==> src/rtl/fifo_pkg.sv <==
// ---------------------------------------------------------------------------
// fifo_pkg
// Shared constants and types for the 16-entry gray-pointer FIFO.
//   ADDR_W : pointer / address width (4, matches the 4-bit gray decoders)
//   DEPTH  : physical storage entries (16)
//   USABLE : usable entries (15); one slot is always kept empty so that
//            full and empty can be told apart without an extra wrap bit
// ---------------------------------------------------------------------------
package fifo_pkg;

  localparam int ADDR_W = 4;
  localparam int DEPTH  = 16;
  localparam int USABLE = DEPTH - 1;

  typedef logic [ADDR_W-1:0] ptr_t;

  // Pointer increment with natural modulo-DEPTH wrap.
  function automatic ptr_t ptr_inc(input ptr_t p);
    return p + ptr_t'(1);
  endfunction

endpackage

==> src/rtl/fifo_wr_ptr_ctrl_if.sv <==
// ---------------------------------------------------------------------------
// fifo_wr_ptr_ctrl_if
// Bundles the write-side handshake, storage write port and pointer-crossing
// signals of the FIFO write pointer controller.
//   push_valid    : producer requests a write
//   push_ready    : controller can accept a write
//   mem_we        : storage write enable
//   mem_waddr     : storage binary write address
//   wr_gray       : registered gray write pointer for the read side
//   rd_gray_async : gray read pointer from the read domain (unsynchronised)
//   full          : 15 entries occupied
//   almost_full   : free_cnt at or below threshold
//   free_cnt      : free slots, 0..15
// Modports: master = producer / read-side environment, slave = controller.
// ---------------------------------------------------------------------------
interface fifo_wr_ptr_ctrl_if;
  import fifo_pkg::*;

  logic push_valid;
  logic push_ready;
  logic mem_we;
  ptr_t mem_waddr;
  ptr_t wr_gray;
  ptr_t rd_gray_async;
  logic full;
  logic almost_full;
  ptr_t free_cnt;

  modport master (
    output push_valid,
    output rd_gray_async,
    input  push_ready,
    input  mem_we,
    input  mem_waddr,
    input  wr_gray,
    input  full,
    input  almost_full,
    input  free_cnt
  );

  modport slave (
    input  push_valid,
    input  rd_gray_async,
    output push_ready,
    output mem_we,
    output mem_waddr,
    output wr_gray,
    output full,
    output almost_full,
    output free_cnt
  );

endinterface

==> src/rtl/b2g_decoder.sv <==
// ---------------------------------------------------------------------------
// b2g_decoder
// Combinational 4-bit binary to gray conversion.
//   bin  : binary input
//   gray : gray-coded output
// ---------------------------------------------------------------------------
module b2g_decoder
  import fifo_pkg::*;
(
  input  ptr_t bin,
  output ptr_t gray
);

  assign gray = bin ^ (bin >> 1);

endmodule

==> src/rtl/g2b_decoder.sv <==
// ---------------------------------------------------------------------------
// g2b_decoder
// Combinational 4-bit gray to binary conversion. Every one of the 16 codes
// decodes to a defined value, so a glitched input is harmless here.
//   gray : gray-coded input
//   bin  : binary output
// ---------------------------------------------------------------------------
module g2b_decoder
  import fifo_pkg::*;
(
  input  ptr_t gray,
  output ptr_t bin
);

  // Each binary bit is the XOR of all gray bits at and above it.
  for (genvar gi = 0; gi < ADDR_W; gi++) begin : g_bit
    assign bin[gi] = ^gray[ADDR_W-1:gi];
  end

endmodule

==> src/rtl/sync_2ff.sv <==
// ---------------------------------------------------------------------------
// sync_2ff
// Two-flop synchroniser of parameterised width with synchronous active-high
// reset to zero. Intended for gray-coded buses where at most one bit moves
// per source clock.
//   clk : destination clock
//   rst : synchronous active-high reset
//   d   : asynchronous input
//   q   : synchronised output (two edges of latency)
// ---------------------------------------------------------------------------
module sync_2ff #(
  parameter int WIDTH = 4
) (
  input  logic             clk,
  input  logic             rst,
  input  logic [WIDTH-1:0] d,
  output logic [WIDTH-1:0] q
);

  logic [WIDTH-1:0] meta_reg;
  logic [WIDTH-1:0] sync_reg;

  always_ff @(posedge clk) begin
    if (rst) begin
      meta_reg <= '0;
      sync_reg <= '0;
    end else begin
      meta_reg <= d;
      sync_reg <= meta_reg;
    end
  end

  assign q = sync_reg;

endmodule

==> src/rtl/fifo_wr_ptr_ctrl.sv <==
// ---------------------------------------------------------------------------
// fifo_wr_ptr_ctrl
// Write-side pointer controller for the 16-entry gray-pointer FIFO.
// Accepts pushes, drives the storage write port, keeps the binary write
// pointer and its registered gray copy, synchronises the read-side gray
// pointer and derives full / almost_full / free_cnt.
//   clk  : write-domain clock
//   rst  : synchronous active-high reset
//   bus  : fifo_wr_ptr_ctrl_if.slave (handshake, storage port, pointers,
//          status)
// Parameter AF_THRESH: almost_full when free_cnt <= AF_THRESH (0..14).
// ---------------------------------------------------------------------------
module fifo_wr_ptr_ctrl
  import fifo_pkg::*;
#(
  parameter int AF_THRESH = 2
) (
  input  logic                clk,
  input  logic                rst,
  fifo_wr_ptr_ctrl_if.slave   bus
);

  localparam ptr_t AF_T = ptr_t'(AF_THRESH);

  ptr_t wr_bin_reg;
  ptr_t wr_gray_reg;
  ptr_t wr_bin_inc;
  ptr_t wr_gray_inc;
  ptr_t rd_sync2;
  ptr_t rd_bin;
  ptr_t free_cnt;
  logic full;
  logic push;

  // Read pointer crossing: two flops, then decode to binary.
  sync_2ff #(
    .WIDTH (ADDR_W)
  ) u_rd_sync (
    .clk (clk),
    .rst (rst),
    .d   (bus.rd_gray_async),
    .q   (rd_sync2)
  );

  g2b_decoder u_rd_g2b (
    .gray (rd_sync2),
    .bin  (rd_bin)
  );

  // Gray code of the next write pointer, registered on accept so the read
  // side only ever sees a glitch-free single-bit change.
  assign wr_bin_inc = ptr_inc(wr_bin_reg);

  b2g_decoder u_wr_b2g (
    .bin  (wr_bin_inc),
    .gray (wr_gray_inc)
  );

  // Status is derived from registers only; the synchronised read pointer
  // lags, so full can only be pessimistic.
  assign full     = (wr_bin_inc == rd_bin);
  assign free_cnt = rd_bin - wr_bin_reg - ptr_t'(1);
  assign push     = bus.push_valid & ~full;

  always_ff @(posedge clk) begin
    if (rst) begin
      wr_bin_reg  <= '0;
      wr_gray_reg <= '0;
    end else if (push) begin
      wr_bin_reg  <= wr_bin_inc;
      wr_gray_reg <= wr_gray_inc;
    end
  end

  assign bus.push_ready  = ~full;
  assign bus.mem_we      = push;
  assign bus.mem_waddr   = wr_bin_reg;
  assign bus.wr_gray     = wr_gray_reg;
  assign bus.full        = full;
  assign bus.free_cnt    = free_cnt;
  assign bus.almost_full = (free_cnt <= AF_T);

endmodule

==> src/flat_wrapper.sv <==
// flat-port wrapper written by rule: the top's interface ports become plain ports
module fifo_wr_ptr_ctrl_flat import fifo_pkg::*;
#(
  parameter int AF_THRESH = 2
)
  (clk, rst, bus_push_valid, bus_rd_gray_async, bus_push_ready, bus_mem_we, bus_mem_waddr, bus_wr_gray, bus_full, bus_almost_full, bus_free_cnt);
  fifo_wr_ptr_ctrl_if bus_i ();
  input  logic clk;
  input  logic rst;
  input wire logic [$bits(bus_i.push_valid)-1:0] bus_push_valid;
  input wire logic [$bits(bus_i.rd_gray_async)-1:0] bus_rd_gray_async;
  output wire logic [$bits(bus_i.push_ready)-1:0] bus_push_ready;
  output wire logic [$bits(bus_i.mem_we)-1:0] bus_mem_we;
  output wire logic [$bits(bus_i.mem_waddr)-1:0] bus_mem_waddr;
  output wire logic [$bits(bus_i.wr_gray)-1:0] bus_wr_gray;
  output wire logic [$bits(bus_i.full)-1:0] bus_full;
  output wire logic [$bits(bus_i.almost_full)-1:0] bus_almost_full;
  output wire logic [$bits(bus_i.free_cnt)-1:0] bus_free_cnt;
  assign bus_i.push_valid = bus_push_valid;
  assign bus_i.rd_gray_async = bus_rd_gray_async;
  assign bus_push_ready = bus_i.push_ready;
  assign bus_mem_we = bus_i.mem_we;
  assign bus_mem_waddr = bus_i.mem_waddr;
  assign bus_wr_gray = bus_i.wr_gray;
  assign bus_full = bus_i.full;
  assign bus_almost_full = bus_i.almost_full;
  assign bus_free_cnt = bus_i.free_cnt;
  fifo_wr_ptr_ctrl #(.AF_THRESH(AF_THRESH)) u_core (.clk(clk), .rst(rst), .bus(bus_i));
endmodule
==> config.mk <==
export PLATFORM = ihp-sg13g2
export DESIGN_NAME = fifo_wr_ptr_ctrl_flat
export DESIGN_NICKNAME = d
export VERILOG_FILES = /design/src/rtl/fifo_pkg.sv /design/src/rtl/fifo_wr_ptr_ctrl_if.sv /design/src/rtl/b2g_decoder.sv /design/src/rtl/g2b_decoder.sv /design/src/rtl/sync_2ff.sv /design/src/rtl/fifo_wr_ptr_ctrl.sv /design/src/flat_wrapper.sv
export SDC_FILE = /design/constraint.sdc
export NUM_CORES = 1
export LEC_CHECK = 0
export BUFFER_PORTS_ARGS = -buffer_cell sg13g2_buf_1
export CAP_MARGIN = 15
export CORE_AREA = 22 22 85 88
export DETAILED_ROUTE_END_ITERATION = 7
export DIE_AREA = 0 0 107 110
export PLACE_DENSITY_LB_ADDON = 0.1
export REMOVE_ABC_BUFFERS = 1
export SLEW_MARGIN = 20
export SYNTH_ARGS = -nofsm -noshare
export SYNTH_HDL_FRONTEND = slang
export SYNTH_SLANG_ARGS = --single-unit
==> constraint.sdc <==
create_clock -name clk -period 1.8 [get_ports clk]
set_input_delay 0.18 -clock clk [delete_from_list [all_inputs] [get_ports clk]]
set_output_delay 0.18 -clock clk [all_outputs]
set_load 0.05 [all_outputs]
Word-level counts from Yosys, hierarchy flattened
Cells that the tools add are included.
Storage, ports and cells
  logic and storage cells: 15
  register bits: 16
  output and inout port bits: 16
  bits of input ports: 7
Cells by class
  add/subtract/negate cells: 3
  reductions and logical operators: 3
  magnitude comparators: 1
  bitwise logic cells: 3
  equality and inequality tests: 1
Operators by type and width (count)
  adder 4 x 1 -> 4 bit (second input constant): 1
  equality test 4 bit: 1
  <= comparator 4 x 2 -> 1 bit (second input constant): 1
  XOR reduction 4 bit: 1
  subtractor 4 x 1 -> 4 bit (second input constant): 1
  subtractor 4 bit: 1
  bitwise XOR 4 x 3 -> 4 bit: 1
  XOR reduction 3 bit: 1
  XOR reduction 2 bit: 1
  AND 1 bit: 1
  inverter 1 bit: 1

Logic depth before layout (Yosys ltp)
Gate-level depths: netlist of the first run.
  word-level depth: 4
  depth in mapped cells: 8
  gate-level depth less buffers: 6

Cells and area by module
From an unflattened synthesis of the first run, not the netlist that was laid out.
Unflattened totals
  cells, all modules: 112
  area total of the unflattened synthesis: 1847.1 um2
By module, submodules not included
  fifo_wr_ptr_ctrl: area each 1259.2 um2, instances 1, cells an instance 86, sequential area each 391.9 um2
  sync_2ff: area each 471.7 um2, instances 1, cells an instance 17, sequential area each 391.9 um2
  g2b_decoder: area each 65.3 um2, instances 1, cells an instance 5, sequential area each 0.0 um2
  b2g_decoder: area each 50.8 um2, instances 1, cells an instance 4, sequential area each 0.0 um2

Worst setup path before layout of the first run
No wires, ideal clock.
  path kind: register -> output
  start point: register u_core.u_rd_sync.sync_reg[3] (netlist: u_core.u_rd_sync.q[3])
  end point: output bus_mem_we
  required time: 1620 ps
  data arrival time: 1821 ps
  path buffers: 1
  slack: -201 ps
  stages on the path, launching flop included: 7
  path through: dfrbpq_1 > xnor2_1 > xnor2_1 > xnor2_1 > a221oi_1 > buf_4 > nor2_1
Between the ends
  longest elaborated chain between the ends: 4
  elaborated cells between the ends (all ways): 6
  those cells by class: eq/ne (1); bitwise (2); reduce/logical (3)
RTL lines
  start, declared: RTL line sync_2ff.sv:21  | logic [WIDTH-1:0] sync_reg;
  start signal, assigned: RTL line sync_2ff.sv:29  | sync_reg <= meta_reg;
  XOR reduction 4 bit, or another cell as far along: RTL line g2b_decoder.sv:17  | assign bin[gi] = ^gray[ADDR_W-1:gi];
  equality test 4 bit (*): RTL line fifo_wr_ptr_ctrl.sv:61  | assign full = (wr_bin_inc == rd_bin);
  named net bus_full: RTL line flat_wrapper.sv:16  | output wire logic [$bits(bus_i.full)-1:0] bus_full;
  inverter 1 bit (*): RTL line fifo_wr_ptr_ctrl.sv:63  | assign push = bus.push_valid & ~full;
  AND 1 bit (*): RTL line fifo_wr_ptr_ctrl.sv:63
  end, declared: RTL line flat_wrapper.sv:13  | output wire logic [$bits(bus_i.mem_we)-1:0] bus_mem_we;
The timed path passes the listed nets; every way through them passes the cells marked *.

Worst setup path after layout of the first run
  start point: register u_core.wr_bin_reg[0] (netlist: u_core.bus.mem_waddr[0])
  end point: output bus_full
Between the ends
  longest elaborated chain between the ends: 2
RTL lines
  start, declared: RTL line fifo_wr_ptr_ctrl.sv:25  | ptr_t wr_bin_reg;
  start signal, assigned: RTL line fifo_wr_ptr_ctrl.sv:70  | wr_bin_reg <= wr_bin_inc;
  adder 4 x 1 -> 4 bit: RTL line fifo_pkg.sv:19  | return p + ptr_t'(1);
  equality test 4 bit: RTL line fifo_wr_ptr_ctrl.sv:61
  end, declared: RTL line flat_wrapper.sv:16
No other way between the ends.

==> flow_summary.json, run 1 <==
{
  "syn_inst": 141,
  "slew_viol_final": 0,
  "die_area_um2": 11800,
  "io_buffers": 22,
  "required_ps": 1620,
  "insertion_delay_ps": 180,
  "die_h_um": 110,
  "n_fill_cell": 249,
  "synth_cell_types": 25,
  "period_share": 0.933,
  "cts_hold_buf": 0,
  "worst_hold_slack_ps": 140,
  "synth-simple-area-share": 0.324,
  "core_um2": 4040,
  "drt-total-wl_mm": 3.91,
  "setup.worst_path.end_class": "output pin",
  "routabilityCongestion": 0.491,
  "layout-drive-gt1-share": 0.0904,
  "gr-usage-metal4": 0,
  "muxShareOfSynthArea": 0.0459,
  "wire_per_inst_um": 20.8,
  "peakVddDrop_uv": 2640,
  "clkTransAtPathRegs_ps": 50,
  "viasPerCell": 5.75,
  "areaGrowthSynthToFinish_pct": 19.4,
  "start_util": 0.489,
  "clk_path_buf_depth": 2,
  "hold_class": "input port to flop",
  "drv_fanout": 0,
  "clock-sinks": 15,
  "synth_top_flop_cell": "dfrbpq_1",
  "criticalPathCategory": "flop to output pin",
  "htreeDepth": 2,
  "cap_violations": 0,
  "antenna_found_initial": 0,
  "vias": 1081,
  "drtIter0Drc": 108,
  "synth_compound_area_frac": 0.106,
  "diodes": 0,
  "grt_max_degree": 9,
  "worst_pin_slew_ps": 226,
  "synthXorXnorAreaFrac": 0.0881,
  "crit_fanout": 8,
  "cts_root_buf": "buf_2",
  "use_metal3": 0.0688,
  "p_leak_nw": 111,
  "pin_count": 23,
  "status": "completed",
  "synthesis.area_um2": 1980,
  "grt_pass1_wl_mm": 6.23,
  "fin_tns_setup_ps": 0,
  "row_count": 17,
  "dp_slack_ps": 224,
  "setup_ws_ps": 120,
  "max_freq_mhz": 595,
  "nets": 196,
  "drtAntennaViolNets": 0,
  "hold_violations": 0,
  "cts_made_buffers": 5,
  "grt-busiest-layer": "Metal2",
  "grt-ovfl-total": 0,
  "place_area_um2": 2280,
  "synth_warnings": 1,
  "dr.pass1.iters": 4,
  "worstSetupStartpointType": "flop",
  "yosysSeqAreaShare": 0.372,
  "grt_pass1_vias": 1015,
  "layout_min_cycle_time_ps": 1680,
  "grt_use_total": 0.0491,
  "drc": 0,
  "max_slew_margin": 0.910,
  "totalPowerFinal_uw": 890,
  "cts_tree": "done",
  "n_tap_cell": 0,
  "final_cell_mix": "buf_1 (29), tiehi (15), nor2b_1 (14)",
  "yosysTopAreaCellShare": 0.372,
  "syn_avg_cell_area_um2": 14.0,
  "dp_hpwl_mm": 2.98,
  "setup_viol": 0,
  "mostFrequentLayoutCell": "buf_1",
  "ys_top_cells_by_area": "dfrbpq_1 (37%), xnor2_1 (7.3%), nor2b_1 (6.4%)",
  "die_width_um": 107,
  "grt_use_metal2": 0.135,
  "stdcell_area_um2": 2360,
  "powerDensity_nw_per_um2": 377,
  "synth_comb_area_leader": "simple AND/OR/NAND/NOR gates",
  "grt_setup_unrepaired": "no",
  "cp.arrival_ps": 1500,
  "ys_ff_latch": 15,
  "synth_top_cell_by_area": "dfrbpq_1",
  "skew_ps": 7.25
}
-- final cells by class --
cell class / instances / area (um2) / area share
multi-input combinational: 108 / 1120 / 0.474
sequential: 15 / 738 / 0.313
timing repair buffer: 38 / 312 / 0.132
tie: 15 / 109 / 0.0461
clock buffer: 5 / 45.4 / 0.0192
inverter: 6 / 32.7 / 0.0138
clock inverter: 1 / 5.44 / 0.00230
-- cell families after synthesis --
kind of cell	after synthesis
buffers and inverters	17
and+or+nand+nor	71
other	1
muxes	5
xor gates and xnor gates	12
AOI/OAI and AO/OA	20
DFF	15
-- repair_timing --
item / 4_1_cts / 5_1_grt
setup endpoints to repair: 0 / 6
gates resized for setup: 0 / 12
setup buffers: 0 / 1
-- worst max-delay path, cell delays in order (launching register included) --
cell and delay (ps):
dfrbpq_1 250, buf_2 150, nor4_1 170, and2_1 130, nor4_1 60, a221oi_1 190, buf_1 190, buf_2 190
-- routing by layer --
layer | up-vias | wire length (um) | share of wire
Metal1 | 572 | - | -
Metal2 | 477 | 2170 | 0.56
Metal3 | 32 | 1580 | 0.41
Metal4 | 0 | 149 | 0.038
Metal5 | - | 0 | 0
-- Yosys cell counts, types with 5 or more instances --
cell	count
dfrbpq_1	15
nor2b_1	14
nor3_1	13
nor2_1	11
buf_1	10
xnor2_1	10
nand2_1	9
nand2b_1	7
a21oi_1	6
inv_1	6
o21ai_1	6
mux2_1	5
nor4_1	5
-- final timing paths --
| kind | startpoint | to | slack (ps) | cells past startpoint |
|---|---|---|---|---|
| max | u_core.bus.mem_waddr[0]$_SDFFE_PP0P_ | bus_full | 120 | 7 |
| min | bus_rd_gray_async[2] | u_core.u_rd_sync.meta_reg[2]$_SDFF_PP0_ | 140 | 2 |
| max reg2reg | u_core.bus.mem_waddr[0]$_SDFFE_PP0P_ | u_core.bus.wr_gray[3]$_SDFFE_PP0P_ | 290 | 8 |
| min reg2reg | u_core.u_rd_sync.meta_reg[1]$_SDFF_PP0_ | u_core.u_rd_sync.q[1]$_SDFF_PP0_ | 250 | 1 |
-- where the power goes --
part           internal [mW]  switching (mW)  total, mW
sequential             0.472          0.0121      0.484
clock                 0.0566          0.0782      0.135
combinational         0.0933           0.177      0.271
-- per-stage QoR --
| stage | instances | utilization |
|---|---|---|
| floorplan | 144 | - |
| global placement | 181 | 0.564 |
| detailed placement | 181 | 0.564 |
| CTS | 187 | 0.576 |
| global route | 188 | 0.585 |
| finish | 188 | 0.585 |
Power figures use the tool's default switching activity.
==> run 2, diff against run 1 <==
==> constraint.sdc (replaced) <==
create_clock -name clk -period 2 [get_ports clk]
set_input_delay 0.2 -clock clk [delete_from_list [all_inputs] [get_ports clk]]
set_output_delay 0.2 -clock clk [all_outputs]
set_load 0.05 [all_outputs]
==> run 2 against run 1 <==
Net effect:
- sequential cell count stayed put
- routed wire length is 4.6% lower
- cell count stayed put
- setup slack better by 48 ps
- critical endpoint is now bus_free_cnt[3]
- register-to-register slack better by 170 ps
- first-iteration DRC count is 29% lower
- global-route usage hardly changed
- clock-buffer cell count stayed put
- clock skew is 3.1 ps higher
- clock power is 12% lower
==> flow_summary.json, run 2 (same netlist as run 1, synthesis figures left out) <==
{
  "io_buffers": 22,
  "max_slew_margin": 0.899,
  "setup_ws_ps": 169,
  "grt_use_total": 0.0487,
  "nets": 196,
  "criticalPathCategory": "flop to output pin",
  "clkTransAtPathRegs_ps": 50,
  "grt_max_degree": 9,
  "hold_violations": 0,
  "totalPowerFinal_uw": 783,
  "p_leak_nw": 111,
  "cts_root_buf": "buf_2",
  "core_um2": 4040,
  "cp.arrival_ps": 1630,
  "hold_class": "input port to flop",
  "n_tap_cell": 0,
  "cts_tree": "done",
  "htreeDepth": 2,
  "worst_pin_slew_ps": 254,
  "powerDensity_nw_per_um2": 338,
  "setup_viol": 0,
  "drc": 0,
  "setup.worst_path.end_class": "output pin",
  "drtAntennaViolNets": 0,
  "cts_repair_resize_count": 0,
  "wire_per_inst_um": 19.8,
  "status": "completed",
  "clk_path_buf_depth": 2,
  "grt_pass1_vias": 1007,
  "cap_violations": 0,
  "peakVddDrop_uv": 5660,
  "die_area_um2": 11800,
  "drv_fanout": 0,
  "vias": 1065,
  "crit_buf_inv": 2,
  "diodes": 0,
  "pin_count": 23,
  "start_util": 0.489,
  "required_ps": 1800,
  "instances_no_fill": 188,
  "dp_slack_ps": 311,
  "worstSetupStartpointType": "flop",
  "die_h_um": 110,
  "dr.pass1.iters": 4,
  "antenna_found_initial": 0,
  "final_util": 0.574,
  "grt_setup_unrepaired": "no",
  "worst_path_dominant_cell_family": "buffers and inverters",
  "drt-total-wl_mm": 3.73,
  "max_freq_mhz": 546,
  "areaGrowthSynthToFinish_pct": 17.3,
  "dp_hpwl_mm": 3.05,
  "period_share": 0.916,
  "layout-drive-gt1-share": 0.0319,
  "layout_min_cycle_time_ps": 1830,
  "skew_ps": 10.3,
  "row_count": 17,
  "clock-sinks": 15,
  "placed_cells": 180,
  "drtIter0Drc": 77,
  "cpPeakStageDelay_ps": 240,
  "viasPerCell": 5.66,
  "insertion_delay_ps": 190,
  "slew_viol_final": 0,
  "cts_made_buffers": 5,
  "n_fill_cell": 246,
  "slowest_stage": "dfrbpq_1",
  "grt_pass1_wl_mm": 6.19,
  "crit_fanout": 8,
  "mostFrequentLayoutCell": "buf_1",
  "die_width_um": 107,
  "routabilityCongestion": 0.495,
  "final_cell_mix": "buf_1 (37), dfrbpq_1 (15), tiehi (15)",
  "cp_cell_sequence": "xnor2_1 > buf_1 > nor4_1 > a221oi_1 > nand2_1 > mux2_1 > xnor2_1 > buf_1",
  "grt-ovfl-total": 0
}
## run 2: metrics by stage
step                      setup TNS, ps  cell area, um2  hold WS [ps]
after floorplan                   -4670            1990           243
after global placement                0            2260           252
after detailed placement              0            2260           249
after CTS                             0            2310           156
after global routing                  0            2320           143
final                                 0            2320           159
## run 2: per-layer routing
| metal | track usage | vias to the layer above | wire (um) |
|---|---|---|---|
| Metal4 | 0.00572 | 0 | 217 |
| Metal2 | 0.124 | 446 | 1990 |
| Metal1 | - | 571 | - |
| Metal3 | 0.0713 | 48 | 1520 |
| Metal5 | 0 | - | 0 |
## run 2: path summary, 6_finish.rpt
check                                                 end  slack [ps]  cells after the start                                     from
hold / removal    u_core.u_rd_sync.meta_reg[1]$_SDFF_PP0_         160                      2                     bus_rd_gray_async[1]
setup / recovery                          bus_free_cnt[3]         170                      8         u_core.u_rd_sync.q[3]$_SDFF_PP0_
hold reg to reg          u_core.u_rd_sync.q[0]$_SDFF_PP0_         250                      1  u_core.u_rd_sync.meta_reg[0]$_SDFF_PP0_
setup reg to reg     u_core.bus.mem_waddr[1]$_SDFFE_PP0P_         460                      8         u_core.u_rd_sync.q[3]$_SDFF_PP0_
## run 2: worst reg2reg max path, stage by stage (launching register included)
cell      delay (ps)
dfrbpq_1         240
xnor2_1          130
buf_1            190
nor3_1            90
nor4_1           190
a221oi_1         150
buf_1            160
nor3_1           120
mux2_1           180
## run 2: power by group
part | switching (mW) | internal [mW]
clock | 0.0677 | 0.0508
combinational | 0.157 | 0.0738
sequential | 0.00959 | 0.424
## run 2: cell type report
type | count | area (um2) | area share
sequential | 15 | 735 | 0.317
clock inverter | 1 | 5.44 | 0.00235
tie | 15 | 109 | 0.0469
inverter | 6 | 32.7 | 0.0141
timing repair buffer | 38 | 278 | 0.120
clock buffer | 5 | 45.4 | 0.0195
multi-input combinational | 108 | 1120 | 0.481
## run 2: timing repair
item                       CTS  global route
setup buffers                0             2
hold buffers                 0             0
setup endpoints to repair    0             1
==> run 3, diff against run 2 <==
--- a/config.mk
+++ b/config.mk
@@ -5,11 +5,11 @@
 export SDC_FILE = /design/constraint.sdc
 export NUM_CORES = 1
 export LEC_CHECK = 0
-export BUFFER_PORTS_ARGS = -buffer_cell sg13g2_buf_1
 export CAP_MARGIN = 15
 export CORE_AREA = 22 22 85 88
 export DETAILED_ROUTE_END_ITERATION = 7
 export DIE_AREA = 0 0 107 110
+export DONT_BUFFER_PORTS = 1
 export PLACE_DENSITY_LB_ADDON = 0.1
 export REMOVE_ABC_BUFFERS = 1
 export SLEW_MARGIN = 20
==> run 3 against run 2 <==
Net effect:
- via count fell by 6.9%
- global-route usage is 0.063 points lower
- register-to-register slack worse by 30 ps
- sequential share of layout area rose by 0.22 points
- die area did not move
- clock-buffer cell count did not move
- clock skew decreased by 3.2 ps
- sequential power is 2% higher
- critical path type unchanged
- critical endpoint is now bus_almost_full
- largest power group unchanged
==> flow_summary.json, run 3 (same netlist as run 1, synthesis figures left out) <==
{
  "grt_pass1_vias": 908,
  "drc": 0,
  "core_um2": 4040,
  "switching_power_uw": 236,
  "nets": 184,
  "peakVddDrop_uv": 3030,
  "cp.arrival_ps": 1580,
  "dp_hpwl_mm": 2.89,
  "max_slew_margin": 0.810,
  "grt_use_total": 0.0481,
  "wl_metal3_mm": 1.45,
  "n_tap_cell": 0,
  "clkTransAtPathRegs_ps": 50,
  "io_buffers": 0,
  "setup_viol": 0,
  "final_cell_mix": "buf_1 (15), dfrbpq_1 (15), tiehi (15)",
  "wire_per_inst_um": 20.6,
  "cts_root_buf": "buf_2",
  "drtAntennaViolNets": 0,
  "wl_metal2_mm": 2.02,
  "setup_ws_ps": 222,
  "worstSetupStartpointType": "flop",
  "diodes": 0,
  "dr.pass1.iters": 4,
  "n_fill_cell": 239,
  "grt_setup_unrepaired": "no",
  "antenna_found_initial": 0,
  "grt-ovfl-total": 0,
  "hold_violations": 0,
  "drtIter0Drc": 100,
  "multi_input_area_um2": 1120,
  "die_width_um": 107,
  "layout-drive-gt1-share": 0.0909,
  "viasPerCell": 5.64,
  "grt_pass1_wl_mm": 5.88,
  "status": "completed",
  "required_ps": 1800,
  "register_area_um2": 735,
  "fin_tns_setup_ps": 0,
  "worst_pin_slew_ps": 476,
  "hold_class": "input port to flop",
  "crit_fanout": 8,
  "setup.worst_path.end_class": "output pin",
  "p_seq_frac": 0.550,
  "r2r_slack_ps": 430,
  "combPwrFrac": 0.300,
  "period_share": 0.889,
  "drv_fanout": 0,
  "htreeDepth": 2,
  "start_util": 0.489,
  "criticalPathCategory": "flop to output pin",
  "cap_violations": 0,
  "max_freq_mhz": 562,
  "cts_tree": "done",
  "wl_metal4_um": 162,
  "final_util": 0.570,
  "clock-sinks": 15,
  "powerDensity_nw_per_um2": 351,
  "p_sw_frac": 0.292,
  "areaGrowthSynthToFinish_pct": 16.5,
  "p_int_uw": 572,
  "insertion_delay_ps": 200,
  "row_count": 17,
  "skew_ps": 7.11,
  "clockPowerShare": 0.150,
  "cts_made_buffers": 5,
  "dp_slack_ps": 335,
  "die_area_um2": 11800,
  "p_leak_nw": 116,
  "drt-total-wl_mm": 3.63,
  "layout_min_cycle_time_ps": 1780,
  "pin_count": 23,
  "clk_path_buf_depth": 2,
  "die_h_um": 110,
  "grt_max_degree": 19,
  "slew_viol_final": 0,
  "routabilityCongestion": 0.502,
  "cts_repair_resize_count": 0,
  "vias": 992
}
## run 3: changes by cell type in the layout (fill, tap and decap cells not counted)
cell / previous run / this run
buf_1: 37 / 15
buf_2: 6 / 12
buf_16: 0 / 1
buf_4: 0 / 3
## run 3: worst max-delay path, stage by stage (launching register included)
cell and delay, ps:
dfrbpq_1 260, xnor2_1 140, buf_1 190, xnor2_1 150
o21ai_1 100, a221oi_1 160, nor3_1 70, nor4_1 140
buf_2 180
## run 3: layer usage
layer   vias to the layer above  GRT usage  part of all wire
Metal1                      548          -                 -
Metal2                      410      0.137              0.55
Metal3                       34     0.0637              0.40
Metal4                        0          0             0.045
Metal5                        -          0                 0
## run 3: layout make-up
type                       count  share of cell area
tie                           15              0.0472
timing repair buffer          26               0.113
multi-input combinational    108               0.484
clock inverter                 1             0.00236
clock buffer                   5              0.0197
inverter                       6              0.0142
sequential                    15               0.319
## run 3: per-stage QoR
step	std cells	instance area (um2)	hold slack, ps	power (mW)
finish	176	2300	49.8	0.808
global route	176	2300	30.3	0.850
CTS	173	2280	49.0	0.810
detailed placement	167	2230	245	0.689
global placement	167	2230	245	0.686
floorplan	144	1990	243	0.611
## run 3: worst paths after layout
path	start	endpoint	cells after the start
hold / removal	rst	u_core.u_rd_sync.q[0]$_SDFF_PP0_	1
hold reg to reg	u_core.u_rd_sync.meta_reg[0]$_SDFF_PP0_	u_core.u_rd_sync.q[0]$_SDFF_PP0_	1
setup reg to reg	u_core.u_rd_sync.q[2]$_SDFF_PP0_	u_core.bus.mem_waddr[1]$_SDFFE_PP0P_	9
setup / recovery	u_core.u_rd_sync.q[2]$_SDFF_PP0_	bus_almost_full	8
## run 3: power groups by stage
stage | Sequential, mW | Clock [mW] | Combinational, mW
detailed placement | 0.450 | 0 | 0.239
global route | 0.446 | 0.139 | 0.266
global placement | 0.450 | 0 | 0.236
floorplan | 0.460 | 0 | 0.151
finish | 0.444 | 0.121 | 0.243
CTS | 0.444 | 0.126 | 0.240
## run 3: timing repair
item / 4_1_cts / 5_1_grt
endpoints found under the setup margin: 0 / 3
setup buffers: 0 / 3
hold buffers: 0 / 0
